===== src/rtl/adder_result_fifo.sv =====
// Result FIFO behind the 32-bit adder: valid/ready push side, Wishbone classic pop side.
// Optional threshold interrupt is built only when ADDER_RESULT_FIFO_IRQ_EN is defined.
module adder_result_fifo #(
  parameter int DATA_W = 32,
  parameter int DEPTH  = 8,
  localparam int AW    = $clog2(DEPTH)
) (
  input  logic              wb_clk_i,
  input  logic              wb_rst_ni,
  input  logic              s_valid,
  input  logic [DATA_W-1:0] s_data,
  output logic              s_ready,
  input  logic              wbs_cyc_i,
  input  logic              wbs_stb_i,
  input  logic              wbs_we_i,
  input  logic [3:0]        wbs_sel_i,
  input  logic [31:0]       wbs_adr_i,
  input  logic [31:0]       wbs_dat_i,
  output logic              wbs_ack_o,
  output logic [31:0]       wbs_dat_o,
  output logic              irq
);

  localparam logic [AW:0] CNT_FULL = (AW+1)'(DEPTH);
  localparam logic [AW:0] CNT_ONE  = (AW+1)'(1);
  localparam logic [AW-1:0] PTR_ONE = AW'(1);

  logic [DATA_W-1:0] r_mem [DEPTH];
  logic [AW-1:0]     r_wr_ptr;
  logic [AW-1:0]     r_rd_ptr;
  logic [AW:0]       r_count;
  logic              r_ovf;
  logic              r_udf;
  logic              r_ack;
  logic [31:0]       r_dat;

  logic        w_acc;
  logic [1:0]  w_addr;
  logic        w_rd;
  logic        w_wr;
  logic        w_full;
  logic        w_empty;
  logic        w_push;
  logic        w_pop;
  logic        w_ovf_evt;
  logic        w_udf_evt;
  logic        w_flush;
  logic        w_clr;
  logic [31:0] w_status;
  logic [31:0] w_thresh_rd;
  logic [31:0] w_rdata;
  logic        w_unused;

  assign w_acc   = wbs_cyc_i && wbs_stb_i && !r_ack;
  assign w_addr  = wbs_adr_i[3:2];
  assign w_rd    = w_acc && !wbs_we_i;
  assign w_wr    = w_acc && wbs_we_i;
  assign w_full  = (r_count == CNT_FULL);
  assign w_empty = (r_count == '0);

  assign w_push    = s_valid && !w_full;
  assign w_pop     = w_rd && (w_addr == 2'd0) && !w_empty;
  assign w_ovf_evt = s_valid && w_full;
  assign w_udf_evt = w_rd && (w_addr == 2'd0) && w_empty;
  assign w_flush   = w_wr && (w_addr == 2'd2) && wbs_dat_i[0];
  assign w_clr     = w_wr && (w_addr == 2'd2) && wbs_dat_i[1];

  assign s_ready   = !w_full;
  assign wbs_ack_o = r_ack;
  assign wbs_dat_o = r_dat;

  // Byte selects and high address bits are don't-care for full-word access.
  assign w_unused = ^{wbs_sel_i, wbs_adr_i[31:4], wbs_adr_i[1:0], wbs_dat_i};

  always_comb begin
    w_status         = '0;
    w_status[AW:0]   = r_count;
    w_status[16]     = w_empty;
    w_status[17]     = w_full;
    w_status[18]     = r_ovf;
    w_status[19]     = r_udf;
  end

  always_comb begin
    w_rdata = '0;
    case (w_addr)
      2'd0: if (!w_empty) w_rdata = 32'(r_mem[r_rd_ptr]);
      2'd1: w_rdata = w_status;
      2'd3: w_rdata = w_thresh_rd;
      default: w_rdata = '0;
    endcase
  end

  always_ff @(posedge wb_clk_i) begin
    if (w_push && !w_flush) r_mem[r_wr_ptr] <= s_data;
  end

  always_ff @(posedge wb_clk_i or negedge wb_rst_ni) begin
    if (!wb_rst_ni) begin
      r_wr_ptr <= '0;
      r_rd_ptr <= '0;
      r_count  <= '0;
      r_ovf    <= 1'b0;
      r_udf    <= 1'b0;
      r_ack    <= 1'b0;
      r_dat    <= '0;
    end else begin
      r_ack <= w_acc;
      if (w_acc) r_dat <= wbs_we_i ? 32'd0 : w_rdata;

      // Flush wins over any push landing on the same edge.
      if (w_flush) begin
        r_wr_ptr <= '0;
        r_rd_ptr <= '0;
        r_count  <= '0;
      end else begin
        if (w_push) r_wr_ptr <= r_wr_ptr + PTR_ONE;
        if (w_pop)  r_rd_ptr <= r_rd_ptr + PTR_ONE;
        case ({w_push, w_pop})
          2'b10:   r_count <= r_count + CNT_ONE;
          2'b01:   r_count <= r_count - CNT_ONE;
          default: r_count <= r_count;
        endcase
      end

      if (w_ovf_evt)  r_ovf <= 1'b1;
      else if (w_clr) r_ovf <= 1'b0;
      if (w_udf_evt)  r_udf <= 1'b1;
      else if (w_clr) r_udf <= 1'b0;
    end
  end

`ifdef ADDER_RESULT_FIFO_IRQ_EN
  logic [AW:0] r_thresh;
  logic        r_irq;

  assign w_thresh_rd = 32'(r_thresh);
  assign irq         = r_irq;

  always_ff @(posedge wb_clk_i or negedge wb_rst_ni) begin
    if (!wb_rst_ni) begin
      r_thresh <= '0;
      r_irq    <= 1'b0;
    end else begin
      if (w_wr && (w_addr == 2'd3)) r_thresh <= wbs_dat_i[AW:0];
      // Evaluated from registered state, so irq trails the causing edge by one cycle.
      r_irq <= ((r_thresh != '0) && (r_count >= r_thresh)) || r_ovf;
    end
  end
`else
  assign w_thresh_rd = '0;
  assign irq         = 1'b0;
`endif

endmodule


===== config.mk =====
export PLATFORM = ihp-sg13g2
export DESIGN_NAME = adder_result_fifo
export DESIGN_NICKNAME = d
export VERILOG_FILES = /design/src/rtl/adder_result_fifo.sv
export SDC_FILE = /design/constraint.sdc
export NUM_CORES = 1
export LEC_CHECK = 0
export ABC_AREA = 1
export BUFFER_PORTS_ARGS = -buffer_cell sg13g2_buf_4
export CAP_MARGIN = 20
export CORE_UTILIZATION = 60
export CTS_CLUSTER_SIZE = 7
export DETAILED_ROUTE_END_ITERATION = 16
export PLACE_DENSITY_LB_ADDON = 0.08
export SLEW_MARGIN = 25
export SYNTH_ARGS = -nofsm -noshare
export SYNTH_HDL_FRONTEND = slang
export SYNTH_SLANG_ARGS = --single-unit

===== constraint.sdc =====
create_clock -name wb_clk_i -period 3.55 [get_ports wb_clk_i]
set_input_delay 0.5325 -clock wb_clk_i [delete_from_list [all_inputs] [get_ports wb_clk_i]]
set_output_delay 0.5325 -clock wb_clk_i [all_outputs]
set_load 0.005 [all_outputs]

Yosys cells after proc, flatten, opt, wreduce, memory -nomap -nowiden
Memory sizes are Yosys's and may differ from the RTL's.
Cells that the tools add are included.
Storage, ports and cells
  flip-flop bits (word level): 45
  RAM bits: 256
  input port bits: 106
  output and inout port bits: 35
  logic and storage cells: 56
  memories kept: 1
Operators by class
  add/subtract/negate cells: 4
  equality and inequality tests: 5
  multiplexer cells: 14
  reductions and logical operators: 25
Memories
  r_mem: words 8, width 32, read ports 1, clocked after memory_dff 0, write ports 1, line 28  | logic [DATA_W-1:0] r_mem [DEPTH];
Operator list (count)
  32-bit two-way mux: 2
  32-bit case mux with 2 select lines: 1
  1-bit logical AND: 13
  3-bit two-way mux: 4
  4-bit case mux with 2 select lines: 1
  2-bit nonzero test: 4
  3-bit by 1-bit adder with 3-bit output (second input constant): 2
  1-bit zero test: 5
  1-bit two-way mux: 5
  4-bit by 1-bit adder with 4-bit output (second input constant): 1
  2-bit by 1-bit equality test with 1-bit output (second input constant): 2
  2-bit equality test (second input constant): 2
  4-bit equality test (second input constant): 1
  4-bit zero test: 1
  4-bit two-way mux: 1
  4-bit by 1-bit subtractor with 4-bit output (second input constant): 1
  3-bit nonzero test: 1
  2-bit zero test: 1

Depth between registers and ports, before layout
Gate-level depths: netlist of run 1.
  word-level depth: 9
  gate-level depth with buffers: 14
  depth with buffers taken out: 12

Worst setup path before layout of run 1
Ideal clock, no wire load.
  path type: input port to flip-flop
  start: input port wbs_stb_i
  end: register r_count[3]
  library setup time: 117 ps
  arrival time: 1483 ps
  required time: 3433 ps
  path slack: 1950 ps
  stages: 13
  buffers on the path: 2
  cell sequence: nand3_1 > nor2_2 > buf_4 > nor2b_2 > buf_8 > nand2_2 > nand2_1 > a21oi_2 > nor2_2 > nor2_1 > nand2_1 > nand3_1 > nand2_1
On the way
  word-level cells in the longest chain between the ends: 8
  elaborated cells on any way between the ends: 13
  classes of those cells: 2 x eq/ne; 2 x mux; 9 x reduce/logical
RTL lines
  start, declared: line 14  | input logic wbs_stb_i,
  1-bit logical AND * (2 in a row): line 54  | assign w_acc = wbs_cyc_i && wbs_stb_i && !r_ack;
  1-bit logical AND: line 56  | assign w_rd = w_acc && !wbs_we_i;
  1-bit logical AND (2 in a row): line 62  | assign w_pop = w_rd && (w_addr == 2'd0) && !w_empty;
  2-bit by 1-bit equality test with 1-bit output or 2-bit equality test (tied branches): line 119  | case ({w_push, w_pop})
  4-bit case mux with 2 select lines: line 119
  4-bit two-way mux: line 112  | if (w_flush) begin
  end signal, assigned: line 120  | 2'b10: r_count <= r_count + CNT_ONE;
  end signal, assigned: line 121  | 2'b01: r_count <= r_count - CNT_ONE;
  end signal, assigned: line 122  | default: r_count <= r_count;
  end, declared: line 31  | logic [AW:0] r_count;
Mark *: on every way between the ends. The rest lies on a longest branch, timed or not.
A chain may end at the register's enable or synchronous reset.

Worst setup path after layout of run 1
  start: input port wbs_stb_i
  end: memory r_mem[6][5]
On the way
  word-level cells in the longest chain between the ends: 9
RTL lines
  1-bit logical AND (2 in a row): line 54
  1-bit logical AND: line 57  | assign w_wr = w_acc && wbs_we_i;
  1-bit logical AND (2 in a row): line 65  | assign w_flush = w_wr && (w_addr == 2'd2) && wbs_dat_i[0];
  1-bit zero test: line 95  | if (w_push && !w_flush) r_mem[r_wr_ptr] <= s_data;
  1-bit logical AND: line 95
  1-bit two-way mux: line 95
  1-bit two-way mux (not written as such): line 95
  end, declared: line 28
Every way passes these cells.

==> impl_metrics.env, run 1 <==
export IMPL_drv_slew=0
export IMPL_syn_avg_cell_area_um2=16.5
export IMPL_wl_per_cell_um=24.9
export IMPL_reg2reg_depth=11
export IMPL_worst_r2r_setup_slack_ps=1530
export IMPL_finalSetupViolCount=0
export IMPL_grt_max_degree=9
export IMPL_layout_commonest_cell="nand2_1"
export IMPL_cp_start_kind="primary input"
export IMPL_cts_sinks=301
export IMPL_first_pass_iters=5
export IMPL_first_global_vias=11434
export IMPL_peakVddDrop_v=0.00740
export IMPL_power_internal_mw=9.79
export IMPL_power_switching_mw=3.09
export IMPL_drt_total_wl_mm=48.4
export IMPL_rr_endpoint="r_mem[6][5]$_DFFE_PP_"
export IMPL_synth_top_area_cell="dfrbpq_1"
export IMPL_clockBufferDepth=3
export IMPL_clockRootBuffer="buf_8"
export IMPL_min_delay_start="r_mem[0][7]$_DFFE_PP_"
export IMPL_critical_path_max_stage_delay_ps=250
export IMPL_start_util_pct=61.4
export IMPL_critPathSlowestCell="buf_1"
export IMPL_crit_chain="buf_4 -> nand3_1 -> nor3_2 -> nand2_2 -> inv_2 -> nor2_1 -> inv_1 -> nor2_2 -> nand3_1 -> buf_1 -> buf_1 -> buf_1 -> nand2_1 -> o21ai_1"
export IMPL_cts_tree="built"
export IMPL_io_pin_count=141
export IMPL_fill_cells=1809
export IMPL_path_clk_slew_ps=20
export IMPL_core_um2=40800
export IMPL_finalNonFillerCells=1942
export IMPL_p_sw_share_pct=24.0
export IMPL_hold_class="reg2reg"
export IMPL_synthTopCellsByArea="dfrbpq_1, o21ai_1, nand2_1"
export IMPL_nWellTaps=0
export IMPL_portBuffers=75
export IMPL_postSynthCellCount=1520
export IMPL_drc=0
export IMPL_dp_hpwl_mm=35.7
export IMPL_clock_latency_ps=320
export IMPL_p_leak_nw=852
export IMPL_comb_power_share_pct=20.6
export IMPL_track_usage_pct=11.2
export IMPL_synth_ff_type="dfrbpq_1"
export IMPL_fmaxAchievable_ghz=0.482
export IMPL_r2r_start="r_count[0]$_DFFE_PN0P_"
export IMPL_hold_buffers=0
export IMPL_dp_cells=1885
export IMPL_min_to="r_mem[0][7]$_DFFE_PP_"
export IMPL_tightest_slew_ps=376
export IMPL_pwr_share_clk_pct=24.6
export IMPL_arrival_ps=2260
export IMPL_use_metal2_pct=29.0
export IMPL_grt_pass1_wl_mm=76.5
export IMPL_synth_warnings=1
export IMPL_vias=11362
export IMPL_diodes=0
export IMPL_rsz0062_at_grt="no"
export IMPL_p_seq_share_pct=54.8
export IMPL_drtIter0Drc=720
export IMPL_grt_use_metal3_pct=16.8
export IMPL_final_nets=2045
export IMPL_fin_crit_ps=2080
export IMPL_h_tree_depth=3
export IMPL_power_per_cell_area_nw_per_um2=424
export IMPL_ant_nets=0
export IMPL_finalHoldViolCount=0
export IMPL_yosysSeqAreaShare_pct=58.9
export IMPL_yosysUniqueCellTypes=27
export IMPL_busiest_layer="Metal2"
export IMPL_cts_resized=0
export IMPL_rows=53
export IMPL_drv_fanout=0
export IMPL_synth_top_area_share_pct=58.9
export IMPL_post_route_period_util_pct=58.5
export IMPL_overflow=0
export IMPL_crit_path_frequent_cell="buf_1"
export IMPL_final_cell_mix="nand2_1, o21ai_1, dfrbpq_1"
export IMPL_fin_skew_ps=9.05
export IMPL_numCtsBuffers=52
export IMPL_max_cap_violations=0
export IMPL_detail_route_vias_per_cell=5.85
export IMPL_fin_ws_ps=1470
export IMPL_outcome="completed"
export IMPL_syn2layout_area_growth_pct=21.4
export IMPL_worst_ep_required_time_ps=3740
export IMPL_endpoint_kind="register"
export IMPL_crit_type="in2reg"
export IMPL_maxSlewHeadroom_pct=85.0
export IMPL_die_w_um=239
export IMPL_min_path_cells=2
export IMPL_cts_setup_buffers=0
export IMPL_die_h_um=239
export IMPL_place_gp_congestion=0.495
export IMPL_drive_gt1_share_pct=7.47
export IMPL_antenna_found_initial=0
export IMPL_crit_path_max_fanout=8
export IMPL_syn_area_um2=25000
export IMPL_die_area_um2=57200
export IMPL_synth_seq_cells=301
export IMPL_use_metal4_pct=0.137
export IMPL_dp_slack_ps=1180
export IMPL_finalSetupTns_ps=0
-- worst max-delay path, delay by kind of cell --
family / cells / cell delay [ps]
buffers and inverters: 6 / 900
and+or+nand+nor: 7 / 790
AOI/OAI and AO/OA: 1 / 50
-- routing by layer --
metal / share of wire, % / vias up / wire length, um
Metal1: - / 5877 / -
Metal2: 54 / 5199 / 25900
Metal3: 42 / 286 / 20500
Metal4: 4.1 / 0 / 1980
Metal5: 0 / - / 0
-- worst max-delay path by stage --
stage	from	endpoint
finish	wbs_stb_i	r_mem[6][5]$_DFFE_PP_
global route	wbs_stb_i	r_mem[3][8]$_DFFE_PP_
CTS	wbs_stb_i	r_mem[3][5]$_DFFE_PP_
detailed placement	wbs_stb_i	r_mem[3][5]$_DFFE_PP_
global placement	wbs_stb_i	r_mem[3][5]$_DFFE_PP_
floorplan	wbs_stb_i	r_count[3]$_DFFE_PN0P_
-- per-stage QoR --
step / total power, mW / cell area (um^2) / hold WS [ps] / utilization (%)
after global placement: 9.53 / 28000 / 274 / 68.7
final: 12.9 / 30400 / 284 / 74.5
after detailed placement: 9.69 / 28000 / 279 / 68.7
after global routing: 13.5 / 30400 / 296 / 74.5
after floorplan: 8.87 / 26900 / 265 / -
after CTS: 12.9 / 30400 / 286 / 74.5
-- kinds of logic (layout without fill, tap and decap cells) --
kind of cell           count (synthesis)  in the layout  synth area share, %
AND/OR/NAND/NOR                      641            641                 21.0
AO/OA/AOI/OAI                        377            377                 14.0
flip-flops                           301            301                 58.9
buffers and inverters                198            365                 6.00
other                                  2            257               0.0580
XOR/XNOR                               1              1               0.0580
-- cell usage after synthesis (2+ instances only) --
library cell    n
a21oi_2         2
buf_2          39
nor3_1          4
nor2_1         13
inv_1          88
nand2_2         2
buf_1          49
a21oi_1        32
o21ai_1       307
dfrbpq_1      301
a22oi_1        35
nand3_1       166
buf_4          19
nand2_1       315
nand2b_1      130
inv_2           2
nor2_2          5
nand3b_1        2
-- sequential cells by signal, indices dropped and copies added, names as in the netlist --
name,cells
r_rd_ptr,3
r_ovf,1
wbs_dat_o,32
r_udf,1
r_count,4
r_wr_ptr,3
r_mem,256
wbs_ack_o,1
-- area by class of cell --
type | instances | area (um^2) | area share, %
Timing Repair Buffer | 218 | 2130 | 7.00
Inverter | 90 | 494 | 1.62
Sequential cell | 301 | 14700 | 48.5
Clock buffer | 57 | 2390 | 7.86
Multi-Input combinational cell | 1019 | 8760 | 28.8
Tie cell | 257 | 1870 | 6.14
-- power by group through the flow --
| stage | logic [mW] | registers [mW] | clock network, mW |
|---|---|---|---|
| after CTS | 2.64 | 7.06 | 3.17 |
| final | 2.66 | 7.06 | 3.17 |
| after detailed placement | 2.60 | 7.09 | 0 |
| after floorplan | 1.95 | 6.92 | 0 |
| after global placement | 2.49 | 7.04 | 0 |
| after global routing | 3.01 | 7.16 | 3.29 |
Power figures use the tool's default switching activity.
==> run 2, diff against run 1 <==
--- a/config.mk
+++ b/config.mk
@@ -5,10 +5,10 @@
 export SDC_FILE = /design/constraint.sdc
 export NUM_CORES = 1
 export LEC_CHECK = 0
-export ABC_AREA = 1
+export ABC_AREA = 0
 export BUFFER_PORTS_ARGS = -buffer_cell sg13g2_buf_4
 export CAP_MARGIN = 20
-export CORE_UTILIZATION = 60
+export CORE_UTILIZATION = 53
 export CTS_CLUSTER_SIZE = 7
 export DETAILED_ROUTE_END_ITERATION = 16
 export PLACE_DENSITY_LB_ADDON = 0.08
==> constraint.sdc (replaced) <==
create_clock -name wb_clk_i -period 1.7 [get_ports wb_clk_i]
set_input_delay 0.255 -clock wb_clk_i [delete_from_list [all_inputs] [get_ports wb_clk_i]]
set_output_delay 0.255 -clock wb_clk_i [all_outputs]
set_load 0.005 [all_outputs]
==> impl_metrics.env, run 2 <==
export IMPL_final_cell_mix="dfrbpq_1, mux2_1, tiehi"
export IMPL_arrival_ps=1750
export IMPL_min_path_cells=2
export IMPL_overflow=0
export IMPL_crit_path_frequent_cell="buf_8"
export IMPL_synthTopCellsByCount="dfrbpq_1, mux2_1, mux4_1"
export IMPL_diodes=0
export IMPL_core_um2=46700
export IMPL_metal4WireLength_um=827
export IMPL_worst_ep_required_time_ps=1890
export IMPL_synth_seq_cells=301
export IMPL_cp_start_kind="register"
export IMPL_max_cap_violations=0
export IMPL_synthXorXnorAreaFrac_pct=0.406
export IMPL_fin_ws_ps=148
export IMPL_synth_top_area_share_pct=58.9
export IMPL_die_area_um2=63700
export IMPL_layout_commonest_cell="dfrbpq_1"
export IMPL_wl_per_cell_um=30.7
export IMPL_r2r_start="r_count[0]$_DFFE_PN0P_"
export IMPL_grt_max_degree=9
export IMPL_syn_avg_cell_area_um2=26.5
export IMPL_first_pass_iters=4
export IMPL_critPathSlowestCell="nand4_1"
export IMPL_outcome="completed"
export IMPL_ant_nets=0
export IMPL_post_route_period_util_pct=91.3
export IMPL_rr_endpoint="r_mem[6][22]$_DFFE_PP_"
export IMPL_regMostFlops="r_mem"
export IMPL_crit_type="reg2reg"
export IMPL_metal2Wirelength_mm=22.5
export IMPL_clockRootBuffer="buf_8"
export IMPL_detail_route_vias_per_cell=5.83
export IMPL_crit_path_max_fanout=8
export IMPL_start_util_pct=53.5
export IMPL_io_pin_count=141
export IMPL_route_metal3_wl_mm=18.3
export IMPL_finalSetupViolCount=0
export IMPL_crit_start="r_count[0]$_DFFE_PN0P_"
export IMPL_cts_tree="built"
export IMPL_h_tree_depth=3
export IMPL_syn_area_um2=25000
export IMPL_synth_warnings=1
export IMPL_peakVddDrop_v=0.0154
export IMPL_numCtsBuffers=52
export IMPL_tightest_slew_ps=392
export IMPL_power_per_cell_area_nw_per_um2=930
export IMPL_die_h_um=252
export IMPL_fin_crit_ps=1550
export IMPL_track_usage_pct=8.66
export IMPL_synthTopCellsByArea="dfrbpq_1, mux2_1, mux4_1"
export IMPL_final_nets=1460
export IMPL_drv_fanout=0
export IMPL_drive_gt1_share_pct=15.0
export IMPL_synth_compound_area_share_pct=3.27
export IMPL_fin_util_pct=65.6
export IMPL_postSynthCellCount=943
export IMPL_crit_chain="nor3_2 -> a21oi_1 -> buf_1 -> nor2b_2 -> nand4_1 -> buf_8 -> buf_8 -> mux2_1"
export IMPL_drv_slew=0
export IMPL_portBuffers=75
export IMPL_maxSlewHeadroom_pct=84.4
export IMPL_endpoint_kind="register"
export IMPL_vias=7912
export IMPL_hold_class="in2reg"
export IMPL_dp_cells=1292
export IMPL_antenna_found_initial=0
export IMPL_finalNonFillerCells=1357
export IMPL_grt_use_metal3_pct=13.8
export IMPL_fmaxAchievable_ghz=0.644
export IMPL_drt_total_wl_mm=41.7
export IMPL_rows=57
export IMPL_synth_top_area_cell="dfrbpq_1"
export IMPL_busiest_layer="Metal2"
export IMPL_use_metal2_pct=21.7
export IMPL_critPathCapture="r_mem[6][22]$_DFFE_PP_"
export IMPL_clock_latency_ps=320
export IMPL_syn2layout_area_growth_pct=22.5
export IMPL_synth_comb_area_leader="multiplexers"
export IMPL_rsz0062_at_grt="no"
export IMPL_dp_slack_ps=-129
export IMPL_yosys_area_share_simple_pct=4.32
export IMPL_drc=0
export IMPL_largest_register_ffs=256
export IMPL_nWellTaps=0
export IMPL_use_metal4_pct=0.0474
export IMPL_yosysUniqueCellTypes=34
export IMPL_grt_pass1_wl_mm=64.3
export IMPL_path_clk_slew_ps=30
export IMPL_die_w_um=252
export IMPL_reg2reg_depth=8
export IMPL_synthMuxAreaShare_pct=28.3
export IMPL_fin_skew_ps=5.24
export IMPL_dp_hpwl_mm=30.8
export IMPL_hold_buffers=0
export IMPL_drtIter0Drc=336
export IMPL_yosysSeqAreaShare_pct=58.9
export IMPL_synth_ff_type="dfrbpq_1"
export IMPL_yosysMostFrequentCell="dfrbpq_1"
export IMPL_clockBufferDepth=3
export IMPL_worst_r2r_setup_slack_ps=150
export IMPL_place_gp_congestion=0.483
export IMPL_finalSetupTns_ps=0
export IMPL_p_leak_nw=1250
export IMPL_critical_path_max_stage_delay_ps=310
export IMPL_cts_sinks=301
export IMPL_first_global_vias=8848
export IMPL_finalHoldViolCount=0
-- run 2: what timing repair did --
action                                  in CTS  in global routing
resized for setup                            0                  0
setup buffers                                8                  0
endpoints found under the setup margin      51                  0
-- run 2: report_power, final --
group | internal, mW | switching [mW] | total, mW
clock | 4.46 | 2.15 | 6.62
combinational | 4.44 | 2.28 | 6.71
sequential | 14.0 | 1.13 | 15.2
total | 22.9 | 5.56 | 28.5
-- run 2: logic make-up after synthesis --
| logic type | Yosys count |
|---|---|
| buffers and inverters | 114 |
| muxes | 320 |
| and+or+nand+nor | 112 |
| xor gates and xnor gates | 7 |
| DFF | 301 |
| other | 2 |
| AOI/OAI and AO/OA | 87 |
-- run 2: per-layer routing --
layer,vias to the layer above,part of all wire (%)
Metal1,4274,-
Metal2,3547,54
Metal3,91,44
Metal4,0,2.0
Metal5,-,0
-- run 2: how the worst min path moves through the flow --
stage | from | endpoint | slack [ps]
2_1_floorplan | wbs_dat_o[10]$_DFFE_PN0P_ | wbs_dat_o[10]$_DFFE_PN0P_ | 270
3_3_place_gp | wbs_dat_o[8]$_DFFE_PN0P_ | wbs_dat_o[8]$_DFFE_PN0P_ | 270
3_5_place_dp | wbs_dat_o[9]$_DFFE_PN0P_ | wbs_dat_o[9]$_DFFE_PN0P_ | 280
4_1_cts | wbs_adr_i[3] | r_udf$_DFFE_PN0P_ | 80
5_1_grt | wbs_adr_i[3] | r_udf$_DFFE_PN0P_ | 60
6_report | wbs_adr_i[3] | r_udf$_DFFE_PN0P_ | 100
-- run 2: through the flow --
stage | hold WS, ps | cell area, um^2 | total power, mW
3_5_place_dp | 279 | 28200 | 22.0
4_1_cts | 78.3 | 30700 | 28.7
2_1_floorplan | 270 | 26900 | 20.3
5_1_grt | 59.8 | 30700 | 29.6
3_3_place_gp | 274 | 28200 | 21.8
6_report | 105 | 30700 | 28.5
-- run 2: cell type report --
cell class	instances	area [um^2]
tie cells	257	1870
flip-flops and latches	301	14700
inverters	10	54.4
fillers	2078	16100
clock buffers	57	2390
repair buffers	206	2520
multi-input cells	526	9080
-- run 2: worst max-delay path: cells and delay by family (launching register included) --
kind / cells / cell delay, ps
simple gates: 3 / 520
buf+inv: 3 / 400
flops: 1 / 210
compound gates: 1 / 150
mux: 1 / 140
==> run 3, diff against run 2 <==
--- a/config.mk
+++ b/config.mk
@@ -8,9 +8,10 @@
 export ABC_AREA = 0
 export BUFFER_PORTS_ARGS = -buffer_cell sg13g2_buf_4
 export CAP_MARGIN = 20
-export CORE_UTILIZATION = 53
+export CORE_UTILIZATION = 50
 export CTS_CLUSTER_SIZE = 7
 export DETAILED_ROUTE_END_ITERATION = 16
+export GPL_TIMING_DRIVEN = 0
 export PLACE_DENSITY_LB_ADDON = 0.08
 export SLEW_MARGIN = 25
 export SYNTH_ARGS = -nofsm -noshare
==> impl_metrics.env, run 3 (synthesized netlist as in run 2, its figures left out) <==
export IMPL_outcome="completed"
export IMPL_route_metal3_wl_mm=22.3
export IMPL_drv_slew=0
export IMPL_start_util_pct=51.2
export IMPL_critical_path_max_stage_delay_ps=180
export IMPL_cp_depth=12
export IMPL_fin_util_pct=63.3
export IMPL_ant_nets=0
export IMPL_metal2Wirelength_mm=24.9
export IMPL_h_tree_depth=3
export IMPL_finalSetupViolCount=0
export IMPL_nWellTaps=0
export IMPL_core_um2=48900
export IMPL_cts_sinks=301
export IMPL_post_route_period_util_pct=95.2
export IMPL_cts_tree="built"
export IMPL_largest_register_ffs=256
export IMPL_drt_total_wl_mm=48.2
export IMPL_fin_skew_ps=12.3
export IMPL_die_h_um=259
export IMPL_regMostFlops="r_mem"
export IMPL_crit_chain="buf_8 -> buf_4 -> nor3_2 -> a21oi_2 -> buf_8 -> buf_4 -> nor2b_2 -> nand4_1 -> buf_2 -> buf_4 -> buf_4 -> mux2_1"
export IMPL_critPathSlowestCell="dfrbpq_1"
export IMPL_diodes=0
export IMPL_max_cap_violations=0
export IMPL_maxSlewHeadroom_pct=81.1
export IMPL_die_w_um=259
export IMPL_dp_hpwl_mm=36.3
export IMPL_io_pin_count=141
export IMPL_finalNonFillerCells=1386
export IMPL_arrival_ps=1820
export IMPL_metal4WireLength_mm=1.07
export IMPL_cp_num_buf_inv=7
export IMPL_wl_per_cell_um=34.8
export IMPL_finalHoldViolCount=0
export IMPL_numCtsBuffers=52
export IMPL_crit_path_max_fanout=8
export IMPL_hold_class="in2reg"
export IMPL_cp_start_kind="register"
export IMPL_fmaxAchievable_ghz=0.618
export IMPL_overflow=0
export IMPL_clockRootBuffer="buf_8"
export IMPL_grt_pass1_wl_mm=71.8
export IMPL_clockBufferDepth=3
export IMPL_drive_gt1_share_pct=14.1
export IMPL_crit_type="reg2reg"
export IMPL_tightest_slew_ps=474
export IMPL_min_path_cells=2
export IMPL_power_per_cell_area_nw_per_um2=933
export IMPL_antenna_found_initial=0
export IMPL_drv_fanout=0
export IMPL_p_leak_nw=1370
export IMPL_fin_crit_ps=1620
export IMPL_final_nets=1489
export IMPL_reg2reg_depth=12
export IMPL_die_area_um2=66900
export IMPL_syn2layout_area_growth_pct=23.7
export IMPL_worst_ep_required_time_ps=1900
export IMPL_endpoint_kind="register"
export IMPL_cp_top_family="buffers and inverters"
export IMPL_rsz0062_at_grt="yes"
export IMPL_rows=58
export IMPL_layout_commonest_cell="dfrbpq_1"
export IMPL_first_pass_iters=6
export IMPL_clock_latency_ps=320
export IMPL_place_gp_congestion=0.470
export IMPL_path_clk_slew_ps=20
export IMPL_grt_max_degree=9
export IMPL_first_global_vias=9074
export IMPL_vias=8185
export IMPL_dp_cells=1304
export IMPL_final_cell_mix="dfrbpq_1, mux2_1, tiehi"
export IMPL_drtIter0Drc=402
export IMPL_track_usage_pct=9.63
export IMPL_crit_path_frequent_cell="buf_4"
export IMPL_drc=0
export IMPL_hold_buffers=0
export IMPL_peakVddDrop_v=0.0113
export IMPL_portBuffers=42
export IMPL_detail_route_vias_per_cell=5.91
==> run 3: cell count changes in the layout (fill, tap and decap cells not counted) <==
cell     change
a21oi_1      -1
a21oi_2      +1
buf_1       +37
buf_16       +1
buf_2        -3
buf_4       -18
buf_8       +12
==> run 3: final cells by class <==
cell class	count	area (um^2)
Buffer	104	1180
Clock buffer	57	2390
Fill cell	2261	18000
Inverter	10	54.4
Multi-Input combinational cell	526	9090
Sequential cell	301	14700
Tie cell	257	1870
Timing Repair Buffer	131	1650
==> run 3: through the flow <==
| step | hold slack (ps) | setup TNS (ps) | instance area (um^2) | power, mW | setup slack [ps] |
|---|---|---|---|---|---|
| 2_1_floorplan | 270 | 0 | 26900 | 20.3 | 322 |
| 3_3_place_gp | 275 | -544 | 27500 | 21.7 | -27.1 |
| 3_5_place_dp | 279 | -83560 | 28000 | 22.1 | -527 |
| 4_1_cts | 88.8 | 0 | 30700 | 28.9 | 3.77 |
| 5_1_grt | 79.9 | -0.478 | 31000 | 30.0 | -0.478 |
| 6_report | 116 | 0 | 31000 | 28.9 | 81.9 |
==> run 3: metal layers <==
layer,share of wire [%],up-vias,track usage (%)
Metal5,0,-,0
Metal4,2.2,0,0.187
Metal3,46,100,16.1
Metal2,52,3734,22.8
Metal1,-,4351,-
==> run 3: worst paths after layout <==
kind	startpoint	end	slack, ps
max	r_count[0]$_DFFE_PN0P_	r_mem[7][10]$_DFFE_PP_	80
min	wbs_adr_i[3]	r_udf$_DFFE_PN0P_	120
max reg2reg	r_count[0]$_DFFE_PN0P_	r_mem[7][10]$_DFFE_PP_	80
min reg2reg	wbs_dat_o[7]$_DFFE_PN0P_	wbs_dat_o[7]$_DFFE_PN0P_	280
max in group asynchronous	wb_rst_ni	wbs_dat_o[3]$_DFFE_PN0P_	890
min in group asynchronous	wb_rst_ni	wbs_dat_o[9]$_DFFE_PN0P_	420
==> run 3: power breakdown <==
group	switching (mW)	internal, mW
Combinational	2.55	4.60
Clock	2.18	4.46
Sequential	1.06	14.0
==> run 3: timing repair <==
action | CTS | global route
pin swaps | 5 | 6
gates resized for setup | 72 | 23
endpoints found under the setup margin | 263 | 213
gates cloned | 0 | 0
setup buffers | 15 | 10
